[config.mk]
export PLATFORM = asap7
export DESIGN_NAME = lsu_stage
export DESIGN_NICKNAME = d
export VERILOG_FILES = /design/src/rtl/riscv_pkg.sv /design/src/rtl/load_formatter.sv /design/src/rtl/lsu_stage.sv
export SDC_FILE = /design/constraint.sdc
export NUM_CORES = 1
export LEC_CHECK = 0
export BUFFER_PORTS_ARGS = -buffer_cell BUFx3_ASAP7_75t_R
export CORE_ASPECT_RATIO = 0.7
export CORE_MARGIN = 1.2
export CORE_UTILIZATION = 45
export CORNER = WC
export CTS_CLUSTER_SIZE = 16
export DETAILED_ROUTE_END_ITERATION = 6
export PLACE_DENSITY = 0.82
export SLEW_MARGIN = 20
export SYNTH_ARGS = -nofsm -noshare
export SYNTH_HDL_FRONTEND = slang
export SYNTH_SLANG_ARGS = --single-unit
[constraint.sdc]
# times in ps, capacitances in fF
create_clock -name clock -period 1010 [get_ports clock]
set_input_delay 50.5 -clock clock [delete_from_list [all_inputs] [get_ports clock]]
set_output_delay 50.5 -clock clock [all_outputs]
set_load 1 [all_outputs]
[src/rtl/riscv_pkg.sv]
// Shared RISC-V constants for the load/store stage: opcodes, memory funct3
// encodings and the LSU state machine encoding.
package riscv_pkg;

  localparam logic [6:0] OPC_LOAD   = 7'b0000011;
  localparam logic [6:0] OPC_STORE  = 7'b0100011;
  localparam logic [6:0] OPC_JAL    = 7'b1101111;
  localparam logic [6:0] OPC_JALR   = 7'b1100111;
  localparam logic [6:0] OPC_LUI    = 7'b0110111;
  localparam logic [6:0] OPC_AUIPC  = 7'b0010111;
  localparam logic [6:0] OPC_OP     = 7'b0110011;
  localparam logic [6:0] OPC_OP_IMM = 7'b0010011;
  localparam logic [6:0] OPC_BRANCH = 7'b1100011;

  localparam logic [2:0] F3_B  = 3'b000;
  localparam logic [2:0] F3_H  = 3'b001;
  localparam logic [2:0] F3_W  = 3'b010;
  localparam logic [2:0] F3_BU = 3'b100;
  localparam logic [2:0] F3_HU = 3'b101;

  typedef enum logic [1:0] {
    ST_IDLE,
    ST_REQ,
    ST_RESP,
    ST_WB
  } lsu_state_e;

endpackage

[src/rtl/load_formatter.sv]
// Combinational load-data extraction: selects the byte/halfword lane by the low
// address bits and sign- or zero-extends according to funct3.
module load_formatter
  import riscv_pkg::*;
(
  input  logic [31:0] rdata,
  input  logic [1:0]  addr_lo,
  input  logic [2:0]  funct3,
  output logic [31:0] data
);

  logic [7:0]  byte_sel;
  logic [15:0] half_sel;

  always_comb begin
    byte_sel = rdata[7:0];
    case (addr_lo)
      2'd1:    byte_sel = rdata[15:8];
      2'd2:    byte_sel = rdata[23:16];
      2'd3:    byte_sel = rdata[31:24];
      default: byte_sel = rdata[7:0];
    endcase
    half_sel = addr_lo[1] ? rdata[31:16] : rdata[15:0];

    data = rdata;
    case (funct3)
      F3_B:    data = {{24{byte_sel[7]}}, byte_sel};
      F3_H:    data = {{16{half_sel[15]}}, half_sel};
      F3_BU:   data = {24'd0, byte_sel};
      F3_HU:   data = {16'd0, half_sel};
      default: data = rdata;
    endcase
  end

endmodule

[src/rtl/lsu_stage.sv]
// Load/store/writeback stage: issues data-memory requests, formats load data,
// and produces a single register-file write per accepted instruction.
module lsu_stage
  import riscv_pkg::*;
#(
  parameter int unsigned MEM_TIMEOUT = 16
) (
  input  logic        clock,
  input  logic        reset,
  input  logic        in_valid,
  output logic        in_ready,
  input  logic [6:0]  in_opcode,
  input  logic [2:0]  in_funct3,
  input  logic [4:0]  in_rd,
  input  logic [31:0] in_alu_out,
  input  logic [31:0] in_rs2_data,
  input  logic [31:0] in_pc,
  output logic        mem_req,
  output logic        mem_we,
  output logic [31:0] mem_addr,
  output logic [31:0] mem_wdata,
  output logic [3:0]  mem_wstrb,
  input  logic        mem_gnt,
  input  logic        mem_rvalid,
  input  logic [31:0] mem_rdata,
  output logic        wb_en,
  output logic [4:0]  wb_rd,
  output logic [31:0] wb_data,
  output logic        lsu_err
);

  localparam int unsigned CNT_W = $clog2(MEM_TIMEOUT + 1);
  localparam logic [CNT_W-1:0] CNT_LAST = CNT_W'(MEM_TIMEOUT - 1);

  lsu_state_e state, state_next;

  logic [CNT_W-1:0] cnt;
  logic             ready_q;
  logic             err_q;
  logic             is_load_q;
  logic [2:0]       funct3_q;
  logic [4:0]       rd_q;
  logic [31:0]      addr_q;
  logic [31:0]      rs2_q;
  logic [31:0]      wb_q;
  logic [31:0]      fmt_data;

  logic accept;
  logic in_is_load;
  logic in_is_store;
  logic in_is_link;
  logic f3_legal;
  logic misalign;
  logic mem_bad;
  logic timeout;

  load_formatter u_fmt (
    .rdata   (mem_rdata),
    .addr_lo (addr_q[1:0]),
    .funct3  (funct3_q),
    .data    (fmt_data)
  );

  always_comb begin
    in_is_load  = (in_opcode == OPC_LOAD);
    in_is_store = (in_opcode == OPC_STORE);
    in_is_link  = (in_opcode == OPC_JAL) || (in_opcode == OPC_JALR);
    accept      = in_valid && in_ready;

    if (in_is_store)
      f3_legal = (in_funct3 == F3_B) || (in_funct3 == F3_H) || (in_funct3 == F3_W);
    else
      f3_legal = (in_funct3 == F3_B) || (in_funct3 == F3_H) || (in_funct3 == F3_W) ||
                 (in_funct3 == F3_BU) || (in_funct3 == F3_HU);

    misalign = ((in_funct3[1:0] == 2'b01) && in_alu_out[0]) ||
               ((in_funct3[1:0] == 2'b10) && (in_alu_out[1:0] != 2'b00));
    mem_bad  = (in_is_load || in_is_store) && (!f3_legal || misalign);
  end

  always_ff @(posedge clock or negedge reset) begin
    if (!reset) state <= ST_IDLE;
    else        state <= state_next;
  end

  always_comb begin
    state_next = state;
    timeout    = 1'b0;
    case (state)
      ST_IDLE: begin
        if (accept) begin
          case (in_opcode)
            OPC_LOAD, OPC_STORE:
              state_next = mem_bad ? ST_IDLE : ST_REQ;
            OPC_JAL, OPC_JALR, OPC_LUI, OPC_AUIPC, OPC_OP, OPC_OP_IMM:
              state_next = ST_WB;
            OPC_BRANCH:
              state_next = ST_IDLE;
            default:
              state_next = ST_IDLE;
          endcase
        end
      end
      // A response coincident with the grant is not a response; only RESP samples rvalid.
      ST_REQ: begin
        if (mem_gnt) begin
          state_next = is_load_q ? ST_RESP : ST_IDLE;
        end else if (cnt == CNT_LAST) begin
          state_next = ST_IDLE;
          timeout    = 1'b1;
        end
      end
      ST_RESP: begin
        if (mem_rvalid) begin
          state_next = ST_WB;
        end else if (cnt == CNT_LAST) begin
          state_next = ST_IDLE;
          timeout    = 1'b1;
        end
      end
      ST_WB:   state_next = ST_IDLE;
      default: state_next = ST_IDLE;
    endcase
  end

  always_ff @(posedge clock or negedge reset) begin
    if (!reset) begin
      cnt     <= '0;
      ready_q <= 1'b0;
      err_q   <= 1'b0;
    end else begin
      ready_q <= 1'b1;
      err_q   <= (accept && mem_bad) || timeout;
      if (state_next != state)
        cnt <= '0;
      else if ((state == ST_REQ) || (state == ST_RESP))
        cnt <= cnt + 1'b1;
    end
  end

  // wb_q holds the link/ALU value from accept, later overwritten by load data.
  always_ff @(posedge clock or negedge reset) begin
    if (!reset) begin
      is_load_q <= 1'b0;
      funct3_q  <= '0;
      rd_q      <= '0;
      addr_q    <= '0;
      rs2_q     <= '0;
      wb_q      <= '0;
    end else begin
      if (accept) begin
        is_load_q <= in_is_load;
        funct3_q  <= in_funct3;
        rd_q      <= in_rd;
        addr_q    <= in_alu_out;
        rs2_q     <= in_rs2_data;
        wb_q      <= in_is_link ? (in_pc + 32'd4) : in_alu_out;
      end else if ((state == ST_RESP) && mem_rvalid) begin
        wb_q <= fmt_data;
      end
    end
  end

  always_comb begin
    in_ready  = (state == ST_IDLE) && ready_q;
    mem_req   = (state == ST_REQ);
    mem_we    = mem_req && !is_load_q;
    mem_addr  = mem_req ? {addr_q[31:2], 2'b00} : '0;
    mem_wdata = '0;
    mem_wstrb = '0;
    if (mem_we) begin
      case (funct3_q[1:0])
        2'b00: begin
          mem_wstrb = 4'b0001 << addr_q[1:0];
          mem_wdata = {4{rs2_q[7:0]}};
        end
        2'b01: begin
          mem_wstrb = addr_q[1] ? 4'b1100 : 4'b0011;
          mem_wdata = {2{rs2_q[15:0]}};
        end
        default: begin
          mem_wstrb = 4'b1111;
          mem_wdata = rs2_q;
        end
      endcase
    end
    wb_en   = (state == ST_WB) && (rd_q != 5'd0);
    wb_rd   = rd_q;
    wb_data = wb_q;
    lsu_err = err_q;
  end

endmodule
==> results of run 1 <==
## cell type report
cell class,instances,area share [%]
clock buffers,20,2.38
clock inverters,12,0.999
inverters,84,2.31
multi-input cells,565,37.6
flip-flops and latches,114,26.9
well taps,96,1.74
tie cells,117,3.19
repair buffers,488,24.9
## flip-flops by register name, indices dropped and copies added, names as in the netlist
name,count
wb_rd,5
addr_q,32
wb_data,32
state,2
lsu_err,1
funct3_q,3
rs2_q,32
cnt,5
ready_q,1
is_load_q,1
## worst reg2reg max path: cells and delay by family (launching register included)
kind,cells,stage delay (ps)
AOI/OAI and AO/OA,3,233
buffers and inverters,2,150
DFF,1,170
and+or+nand+nor,1,74
## metal layers
layer  vias up  track usage, %
M4         186            6.50
M6           0               0
M5           0            4.83
M3         971            21.6
M7           -               0
M2        5646            28.2
M1        3849               -
## timing repair
action | CTS | global route
hold buffers | 193 | 27
endpoints found under the setup margin | 0 | 0
hold endpoints to repair | 167 | 27
## how the worst max path moves through the flow
stage	startpoint	end	slack, ps	depth (start not counted)
5_1_grt	state[1]$_DFF_PN0_	mem_wdata[15]	185	5
2_1_floorplan	state[1]$_DFF_PN0_	mem_wdata[23]	594	7
3_5_place_dp	state[1]$_DFF_PN0_	mem_wdata[11]	361	5
6_report	state[1]$_DFF_PN0_	mem_wdata[8]	213	5
3_3_place_gp	state[1]$_DFF_PN0_	mem_wdata[11]	375	5
4_1_cts	state[1]$_DFF_PN0_	mem_wdata[11]	224	5
## logic make-up (layout without fill, tap and decap cells)
| group | after synthesis | after routing | synth area share (%) |
|---|---|---|---|
| buffers and inverters | 163 | 604 | 8.81 |
| AOI/OAI and AO/OA | 255 | 255 | 26.2 |
| DFF | 114 | 114 | 38.0 |
| and+or+nand+nor | 280 | 280 | 22.6 |
| xor gates and xnor gates | 30 | 30 | 4.28 |
| other | 2 | 117 | 0.0769 |
## synth_stat cells, types with 12 or more instances
cell	n
OA21x2	49
OA211x2	32
AO21x1	89
INVx1	83
DFFASRHQNx1	114
AND4x1	14
NAND2x1	54
OR2x2	12
AND2x2	66
XNOR2x2	19
NOR2x1	79
AOI211x1	12
BUFx2	67
AOI221x1	12
AO32x1	18
AND3x1	24
## where the power goes
part / leakage (nW) / internal, mW / switching [mW] / total, mW
sequential: 271 / 0.176 / 0.0429 / 0.219
clock: 98.1 / 0.0668 / 0.0515 / 0.118
combinational: 1450 / 0.192 / 0.163 / 0.357
## stage by stage
step | hold WS (ps) | power, mW
2_1_floorplan | 22.3 | 0.464
3_3_place_gp | 72.9 | 0.542
3_5_place_dp | 73.5 | 0.549
4_1_cts | 0.723 | 0.688
5_1_grt | -0.309 | 0.718
6_report | 5.90 | 0.694
## layout by cell type (no fill, tap or decap), types with 3 or more instances in the layout
| cell | instances |
|---|---|
| AND2x2 | 66 |
| AND3x1 | 24 |
| AND4x1 | 14 |
| AND4x2 | 7 |
| AND5x1 | 3 |
| AO211x2 | 4 |
| AO21x1 | 89 |
| AO221x1 | 11 |
| AO31x2 | 4 |
| AO32x1 | 18 |
| AOI211x1 | 12 |
| AOI21x1 | 10 |
| AOI221x1 | 12 |
| BUFx10 | 19 |
| BUFx2 | 225 |
| BUFx3 | 256 |
| BUFx5 | 3 |
| DFFASRHQNx1 | 114 |
| INVx1 | 81 |
| INVx2 | 3 |
| INVx5 | 4 |
| NAND2x1 | 54 |
| NOR2x1 | 79 |
| OA211x2 | 32 |
| OA21x2 | 49 |
| OAI21x1 | 6 |
| OR2x2 | 12 |
| OR3x1 | 9 |
| OR4x1 | 6 |
| TIEHIx1 | 115 |
| XNOR2x1 | 3 |
| XNOR2x2 | 19 |
| XOR2x2 | 7 |
==> metrics.yaml, run 1 <==
finish:
  seqCellArea_um2: 43.2
  nets: 1535
  n_antenna_cell: 0
  stdcell_area_um2: 161
  multi_input_area_um2: 60.4
  final_util_pct: 65.4
  area_growth_pct: 41.2
  fill_cells: 1173
  fin_cells: 1496
  drive_above_1_share_pct: 52.3
worst_setup_path:
  start_kind: "register"
  cp.arrival_ps: 746
  path_max_fanout: 25
  critPathKind: "register to primary output"
  timing.rr.end: "wb_data[26]$_DFFE_PN0P_"
  crit_required_ps: 960
  crit_buf_inv: 3
  rr_startpoint: "funct3_q[0]$_DFFE_PN0P_"
  worstRegToRegCells: 6
  critical_path.top_delay_family: "buffers and inverters"
  reg2reg_slack_ps: 372
  cp_common_cell: "INVx1"
  crit_chain: "INVx1 -> OR3x1 -> INVx1 -> OA211x2 -> BUFx3"
  cpPeakStageDelay_ps: 150
  slowest_stage: "INVx1"
  end_kind: "primary output"
clock_network:
  clock-root-buffer: "BUFx4"
  clk_pin_slew_worst_paths_ps: 22
  cts_tree: "done"
  cts-htree-levels: 4
  clock-sinks: 114
  insertion_delay_ps: 124
  cts_setup_buffers: 0
  cts.path.max_buffers: 2
  cts_buffers: 17
floorplanning:
  core_area_um2: 246
  io_pins: 258
  die_x_um: 21.4
  start_util_pct: 46.3
  die_area_um2: 336
  die_h_um: 15.7
  rows: 48
status:
  status: "completed"
routing:
  routed-wl-m3_mm: 1.51
  routedWlPerCell_um: 2.35
  drt-initial-drc-count: 315
  wirelength_m2_mm: 1.19
  wl_mm: 3.52
  drc: 0
  m4_length_um: 579
  viasPerCell: 7.12
  top_layer: "M5"
  firstDrtPassIters: 4
  vias: 10652
  ant_nets: 0
sta:
  worst_slew_pin_slew_ps: 241
  setup_viol: 0
  fin_crit_sh_pct: 78.9
  fin_setup_tns_ps: 0
  hold_viol_final: 0
  fmax_mhz: 1260
  finalClockSkew_ps: 6.89
  maxSlewViolCount: 0
  relSlewSlack_pct: 24.6
  layout_setup_ws_ps: 213
  rsz0062_at_grt: "false"
  period_minus_slack_ps: 797
placement:
  dpl.cell_count: 1242
  place.port_buffers: 255
  gp_congestion: 0.580
  place_hpwl_mm: 2.48
  place_area_um2: 139
  preCtsSetupSlack_ps: 361
synth:
  synth.cell_area_um2: 114
  syn_inst: 844
  yosysUniqueCellTypes: 45
  netlist.top_cell.by_area: "DFFASRHQNx1"
  avgSynthCellArea_um2: 0.135
  ys.flop_type: "DFFASRHQNx1"
  ys_warn_count: 1
  synth.area.top_cells: "DFFASRHQNx1 (38%), AO21x1 (6.8%), NOR2x1 (6.1%)"
  synth-seq-cells: 114
  yosysSeqAreaShare_pct: 38.0
  synth_top_area_share_pct: 38.0
  async_flop_share_pct: 100
hold_path:
  hp-start: "in_rd[4]"
  worstHoldPathType: "input port to register"
  hold_depth: 4
  min_to: "wb_rd[4]$_DFFE_PN0P_"
grt:
  grt_pass1_wl_mm: 5.20
  grt_overflow: 0
  grt_pass1_vias: 9607
  grt_max_degree: 72
  track_usage_pct: 12.4
pwr:
  ir_worst_vdd_uv: 1650
  power_leakage_nw: 1820
  power_density_nw_per_um2: 4320
flow_run:
  max-cap-violations: 0
No activity file was read; power rests on OpenSTA's default activity.
==> inputs of run 2 (changes only) <==
==> constraint.sdc (replaced) <==
# times in ps, capacitances in fF
create_clock -name clock -period 836 [get_ports clock]
set_input_delay 41.8 -clock clock [delete_from_list [all_inputs] [get_ports clock]]
set_output_delay 41.8 -clock clock [all_outputs]
set_load 1 [all_outputs]
==> run 2 against run 1 <==
  * Clock skew is 2.6 ps higher
  * First-iteration DRC count is 4.8% lower
  * Critical path depth stayed put
  * Count of clock-buffer cells in the layout is 2 higher
  * Core utilization is 1.7 points higher
  * Power is 25% higher
  * Sequential share of layout area is 0.69 points lower
  * Critical path type unchanged
==> metrics.yaml, run 2 (synthesis gave the netlist of run 1 again) <==
status:
  status: "completed"
worst_setup_path:
  worstRegToRegCells: 6  # unchanged
  crit_chain: "INVx1 -> OR3x1 -> INVx1 -> OA211x2 -> BUFx3"
  end_kind: "primary output"
  cpPeakStageDelay_ps: 149  # about the same
  path_max_fanout: 25  # unchanged
  critPathKind: "register to primary output"
  timing.rr.end: "wb_data[29]$_DFFE_PN0P_"
  crit_required_ps: 794  # -165 ps
  start_kind: "register"
  crit_path_end: "mem_wdata[15]"
  cp_common_cell: "INVx1"
  crit_path_start: "state[1]$_DFF_PN0_"
  cp.arrival_ps: 752  # +6 ps
  rr_startpoint: "funct3_q[0]$_DFFE_PN0P_"
  slowest_stage: "INVx1"
  reg2reg_slack_ps: 192  # -180 ps
floorplanning:
  core_area_um2: 246  # unchanged
  die_area_um2: 336  # unchanged
  rows: 48  # unchanged
  start_util_pct: 46.3  # unchanged
  die_x_um: 21.4  # unchanged
  die_h_um: 15.7  # unchanged
  io_pins: 258  # unchanged
pwr:
  seq_power_share_pct: 30.5  # -1.1 points
  power_leakage_nw: 1890  # +3.8%
  swShare_pct: 36.6  # -0.55 points
  combPwrFrac_pct: 53.0  # +1.6 points
  internal_power_mw: 0.550  # +27%
  power_density_nw_per_um2: 5280  # +22%
  p_switching_mw: 0.318  # +24%
  ir_worst_vdd_uv: 1980  # +19%
  power_frac_clock_pct: 16.6  # -0.5 points
grt:
  track_usage_pct: 12.8  # +0.45 points
  grt_overflow: 0  # unchanged
  grt_pass1_vias: 9979  # +3.9%
  grt_max_degree: 63  # -13%
  grt_pass1_wl_mm: 5.41  # +4.1%
finish:
  fill_cells: 1122  # -4.3%
  final_util_pct: 67.1  # +1.7 points
  seqCellArea_um2: 43.2  # unchanged
  nets: 1594  # +3.8%
  fin_cells: 1555  # +3.9%
  drive_above_1_share_pct: 54.2  # +1.9 points
  area_growth_pct: 44.9
  n_antenna_cell: 0  # unchanged
  layout.cells.most_common_list: "BUFx2 (282), BUFx3 (257), TIEHIx1 (115), DFFASRHQNx1 (114), AO21x1 (89)"
  stdcell_area_um2: 165  # +2.6%
  final_common_cell: "BUFx2"
  multi_input_area_um2: 60.4  # unchanged
sta:
  fmax_mhz: 1260
  maxSlewViolCount: 0  # unchanged
  relSlewSlack_pct: 23.6  # -0.98 points
  period_minus_slack_ps: 794
  setup_viol: 0  # unchanged
  fin_crit_sh_pct: 94.9
  finalClockSkew_ps: 9.50  # +2.61 ps
  hold_viol_final: 0  # unchanged
  rsz0062_at_grt: "false"
  worst_slew_pin_slew_ps: 245  # +3.14 ps
  fin_setup_tns_ps: 0  # unchanged
clock_network:
  cts.path.max_buffers: 2  # unchanged
  insertion_delay_ps: 127  # +2 ps
  cts-htree-levels: 4  # unchanged
  ctsHoldBuffers: 256  # +33%
  clock-root-buffer: "BUFx4"
  cts_tree: "done"
  clk_pin_slew_worst_paths_ps: 23  # about the same
  cts_setup_buffers: 0  # unchanged
  clock-sinks: 114  # unchanged
  cts_buffers: 17  # unchanged
routing:
  viasPerCell: 7.09  # -0.42%
  vias: 11026  # +3.5%
  firstDrtPassIters: 4  # unchanged
  drt-initial-drc-count: 300  # -4.8%
  routedWlPerCell_um: 2.33  # -0.95%
  wl_mm: 3.62  # +3.0%
  drc: 0  # unchanged
  ant_nets: 0  # unchanged
placement:
  dpl.cell_count: 1245  # +0.24%
  gp_congestion: 0.584  # +0.71%
  place_area_um2: 139  # +0.22%
  place.port_buffers: 255  # unchanged
  place_hpwl_mm: 2.52  # +1.7%
hold_path:
  worstHoldPathType: "input port to register"
flow_run:
  max-cap-violations: 0  # unchanged
-- run 2: metal layers --
metal | part of all wire, % | vias to the layer above | routed length [um] | track usage, %
M3 | 44 | 1009 | 1610 | 23.5
M6 | 0 | 0 | 0 | 0
M1 | - | 3967 | - | -
M2 | 34 | 5856 | 1220 | 28.8
M5 | 5.9 | 0 | 212 | 4.53
M4 | 16 | 194 | 578 | 6.35
M7 | 0 | - | 0 | 0
-- run 2: worst min-delay path by stage --
stage	from	endpoint	slack, ps	cells after the start
after floorplan	reset	addr_q[0]$_DFFE_PN0P_	14	0
after global placement	in_opcode[5]	is_load_q$_DFFE_PN0P_	65	2
after detailed placement	in_opcode[5]	is_load_q$_DFFE_PN0P_	65	2
after CTS	in_pc[20]	wb_data[20]$_DFFE_PN0P_	-10	4
after global routing	in_pc[26]	wb_data[26]$_DFFE_PN0P_	0.5	4
final	in_opcode[5]	is_load_q$_DFFE_PN0P_	4	5
-- run 2: cell type report --
type	count	share of cell area, %
Multi-Input combinational cell	565	36.6
Clock buffer	22	2.53
Sequential cell	114	26.2
Clock inverter	10	0.548
Tie cell	117	3.10
Timing Repair Buffer	547	27.0
Tap cell	96	1.70
Inverter	84	2.26
-- run 2: power groups by stage --
| stage | sequential, mW | combinational [mW] | clock [mW] |
|---|---|---|---|
| after global routing | 0.269 | 0.481 | 0.149 |
| after CTS | 0.264 | 0.452 | 0.144 |
| after detailed placement | 0.265 | 0.399 | 0 |
| after floorplan | 0.250 | 0.310 | 0 |
| final | 0.265 | 0.461 | 0.144 |
| after global placement | 0.265 | 0.390 | 0 |
-- run 2: critical path, delay by kind of cell (launching register included) --
| family | cells | cell delay (ps) |
|---|---|---|
| DFF | 1 | 138 |
| and+or+nand+nor | 1 | 120 |
| AOI/OAI and AO/OA | 1 | 116 |
| buffers and inverters | 3 | 240 |
-- run 2: through the flow --
| step | setup slack [ps] | hold slack (ps) | power [mW] |
|---|---|---|---|
| after floorplan | 425 | 13.6 | 0.560 |
| after global placement | 208 | 65.1 | 0.655 |
| after detailed placement | 192 | 65.1 | 0.665 |
| after CTS | 61.0 | -9.55 | 0.860 |
| after global routing | 20.2 | 0.459 | 0.899 |
| final | 42.4 | 3.99 | 0.871 |
==> inputs of run 3 (changes only) <==
--- a/config.mk
+++ b/config.mk
@@ -12,6 +12,7 @@
 export CORNER = WC
 export CTS_CLUSTER_SIZE = 16
 export DETAILED_ROUTE_END_ITERATION = 6
+export HOLD_SLACK_MARGIN = 12.0
 export PLACE_DENSITY = 0.82
 export SLEW_MARGIN = 20
 export SYNTH_ARGS = -nofsm -noshare
==> constraint.sdc (replaced) <==
# times in ps, capacitances in fF
create_clock -name clock -period 930 [get_ports clock]
set_input_delay 46.5 -clock clock [delete_from_list [all_inputs] [get_ports clock]]
set_output_delay 46.5 -clock clock [all_outputs]
set_load 1 [all_outputs]
==> run 3 against run 2 <==
  * Via count increased by 0.20%
  * Sequential cell count unchanged
  * Setup slack improved by 110 ps
  * First-iteration DRC count increased by 16%
  * Clock skew decreased by 1.8 ps
  * Largest cell class unchanged
==> metrics.yaml, run 3 (synthesis gave the netlist of run 1 again) <==
grt:
  track_usage_pct: 12.5  # -0.34 points
  grt_pass1_vias: 9866  # -1.1%
  grt_max_degree: 74  # +17%
  grt_overflow: 0  # unchanged
  grt_pass1_wl_mm: 5.29  # -2.1%
finish:
  area_growth_pct: 46.0
  multi_input_area_um2: 60.4  # unchanged
  fill_cells: 1119  # -0.27%
  n_antenna_cell: 0  # unchanged
  final_common_cell: "BUFx2"
  layout.cells.most_common_list: "BUFx2 (297), BUFx3 (256), TIEHIx1 (115), DFFASRHQNx1 (114), AO21x1 (89)"
  nets: 1606  # +0.75%
  drive_above_1_share_pct: 54.5  # +0.31 points
  seqCellArea_um2: 43.2  # unchanged
worst_setup_path:
  cp.arrival_ps: 735  # -17 ps
  path_max_fanout: 25  # unchanged
  end_kind: "primary output"
  critPathKind: "register to primary output"
  crit_path_end: "mem_wdata[15]"
  start_kind: "register"
  rr_startpoint: "addr_q[1]$_DFFE_PN0P_"
  crit_path_start: "state[1]$_DFF_PN0_"
  timing.rr.end: "wb_data[22]$_DFFE_PN0P_"
  reg2reg_slack_ps: 317  # +125 ps
  crit_required_ps: 884  # +89 ps
  worstRegToRegCells: 6  # unchanged
sta:
  period_minus_slack_ps: 781
  maxSlewViolCount: 0  # unchanged
  rsz0062_at_grt: "false"
  fin_setup_tns_ps: 0  # unchanged
  fin_crit_sh_pct: 84.0
  finalClockSkew_ps: 7.67  # -1.83 ps
  hold_ws_ps: 7.83  # +3.83 ps
  hold_viol_final: 0  # unchanged
  relSlewSlack_pct: 21.7  # -1.9 points
  worst_slew_pin_slew_ps: 251  # +6.09 ps
  setup_viol: 0  # unchanged
  fmax_mhz: 1280
clock_network:
  clock-root-buffer: "BUFx4"
  cts_buffers: 17  # unchanged
  cts.path.max_buffers: 2  # unchanged
  clock-sinks: 114  # unchanged
  insertion_delay_ps: 126  # about the same
  cts_tree: "done"
  ctsHoldBuffers: 256  # unchanged
  clk_pin_slew_worst_paths_ps: 24  # about the same
  cts_setup_buffers: 0  # unchanged
  cts-htree-levels: 4  # unchanged
floorplanning:
  io_pins: 258  # unchanged
  die_h_um: 15.7  # unchanged
  core_area_um2: 246  # unchanged
  die_x_um: 21.4  # unchanged
  die_area_um2: 336  # unchanged
  start_util_pct: 46.3  # unchanged
  rows: 48  # unchanged
pwr:
  total_power_mw: 0.789  # -9.3%
  ir_worst_vdd_uv: 1710  # -13%
  power_leakage_nw: 1890  # about the same
  power_density_nw_per_um2: 4750  # -10%
routing:
  wirelength_m2_mm: 1.23  # +0.90%
  drc: 0  # unchanged
  wl_mm: 3.63  # +0.30%
  m4_length_um: 588  # +1.7%
  viasPerCell: 7.05  # -0.57%
  vias: 11048  # +0.20%
  routed-wl-m3_mm: 1.61  # -0.19%
  firstDrtPassIters: 4  # unchanged
  drt-initial-drc-count: 347  # +16%
  ant_nets: 0  # unchanged
  routedWlPerCell_um: 2.32  # -0.46%
placement:
  place_hpwl_mm: 2.45  # -2.8%
  place.port_buffers: 255  # unchanged
  gp_congestion: 0.584  # unchanged
status:
  status: "completed"
hold_path:
  worstHoldPathType: "input port to async pin"
flow_run:
  max-cap-violations: 0  # unchanged
[run 3: area by class of cell]
class,count,area share (%)
tie cells,117,3.08
clock buffers,19,2.26
clock inverters,13,1.35
repair buffers,559,27.0
inverters,84,2.23
flip-flops and latches,114,26.0
well taps,96,1.69
multi-input cells,565,36.4
[run 3: report_power, final]
part | leakage (nW) | total, mW | switching [mW] | internal [mW]
Clock | 102 | 0.132 | 0.0589 | 0.0733
Combinational | 1520 | 0.419 | 0.188 | 0.230
Sequential | 271 | 0.238 | 0.0464 | 0.191
[run 3: through the flow]
step	utilization (%)	std cells	worst slack, ps	instance area (um^2)
after floorplan	-	959	518	119
after global placement	56.4	1241	308	138
after detailed placement	56.5	1243	292	139
after CTS	66.5	1531	156	163
after global routing	67.6	1567	121	166
final	67.6	1567	149	166
[run 3: worst max-delay path, cell delays in order, from the launching register on]
cell and delay (ps):
DFFASRHQNx1 136, INVx1 55, OR3x1 116, INVx1 147, OA211x2 114, BUFx3 32
[run 3: worst min path at each step]
stage | from | endpoint | cells past startpoint
2_1_floorplan | reset | addr_q[0]$_DFFE_PN0P_ | 0
3_3_place_gp | in_opcode[5] | is_load_q$_DFFE_PN0P_ | 2
3_5_place_dp | in_opcode[5] | is_load_q$_DFFE_PN0P_ | 2
4_1_cts | mem_rdata[8] | wb_data[8]$_DFFE_PN0P_ | 4
5_1_grt | in_pc[17] | wb_data[17]$_DFFE_PN0P_ | 5
6_report | reset | wb_rd[3]$_DFFE_PN0P_ | 4
[run 3: per-layer routing]
layer  GRT usage [%]  part of all wire, %  up-vias
M7                 0                    0        -
M6                 0                0.083        0
M5              4.51                  5.6        3
M4              6.15                   16      187
M3              22.0                   44     1060
M2              29.0                   34     5808
M1                 -                    -     3990
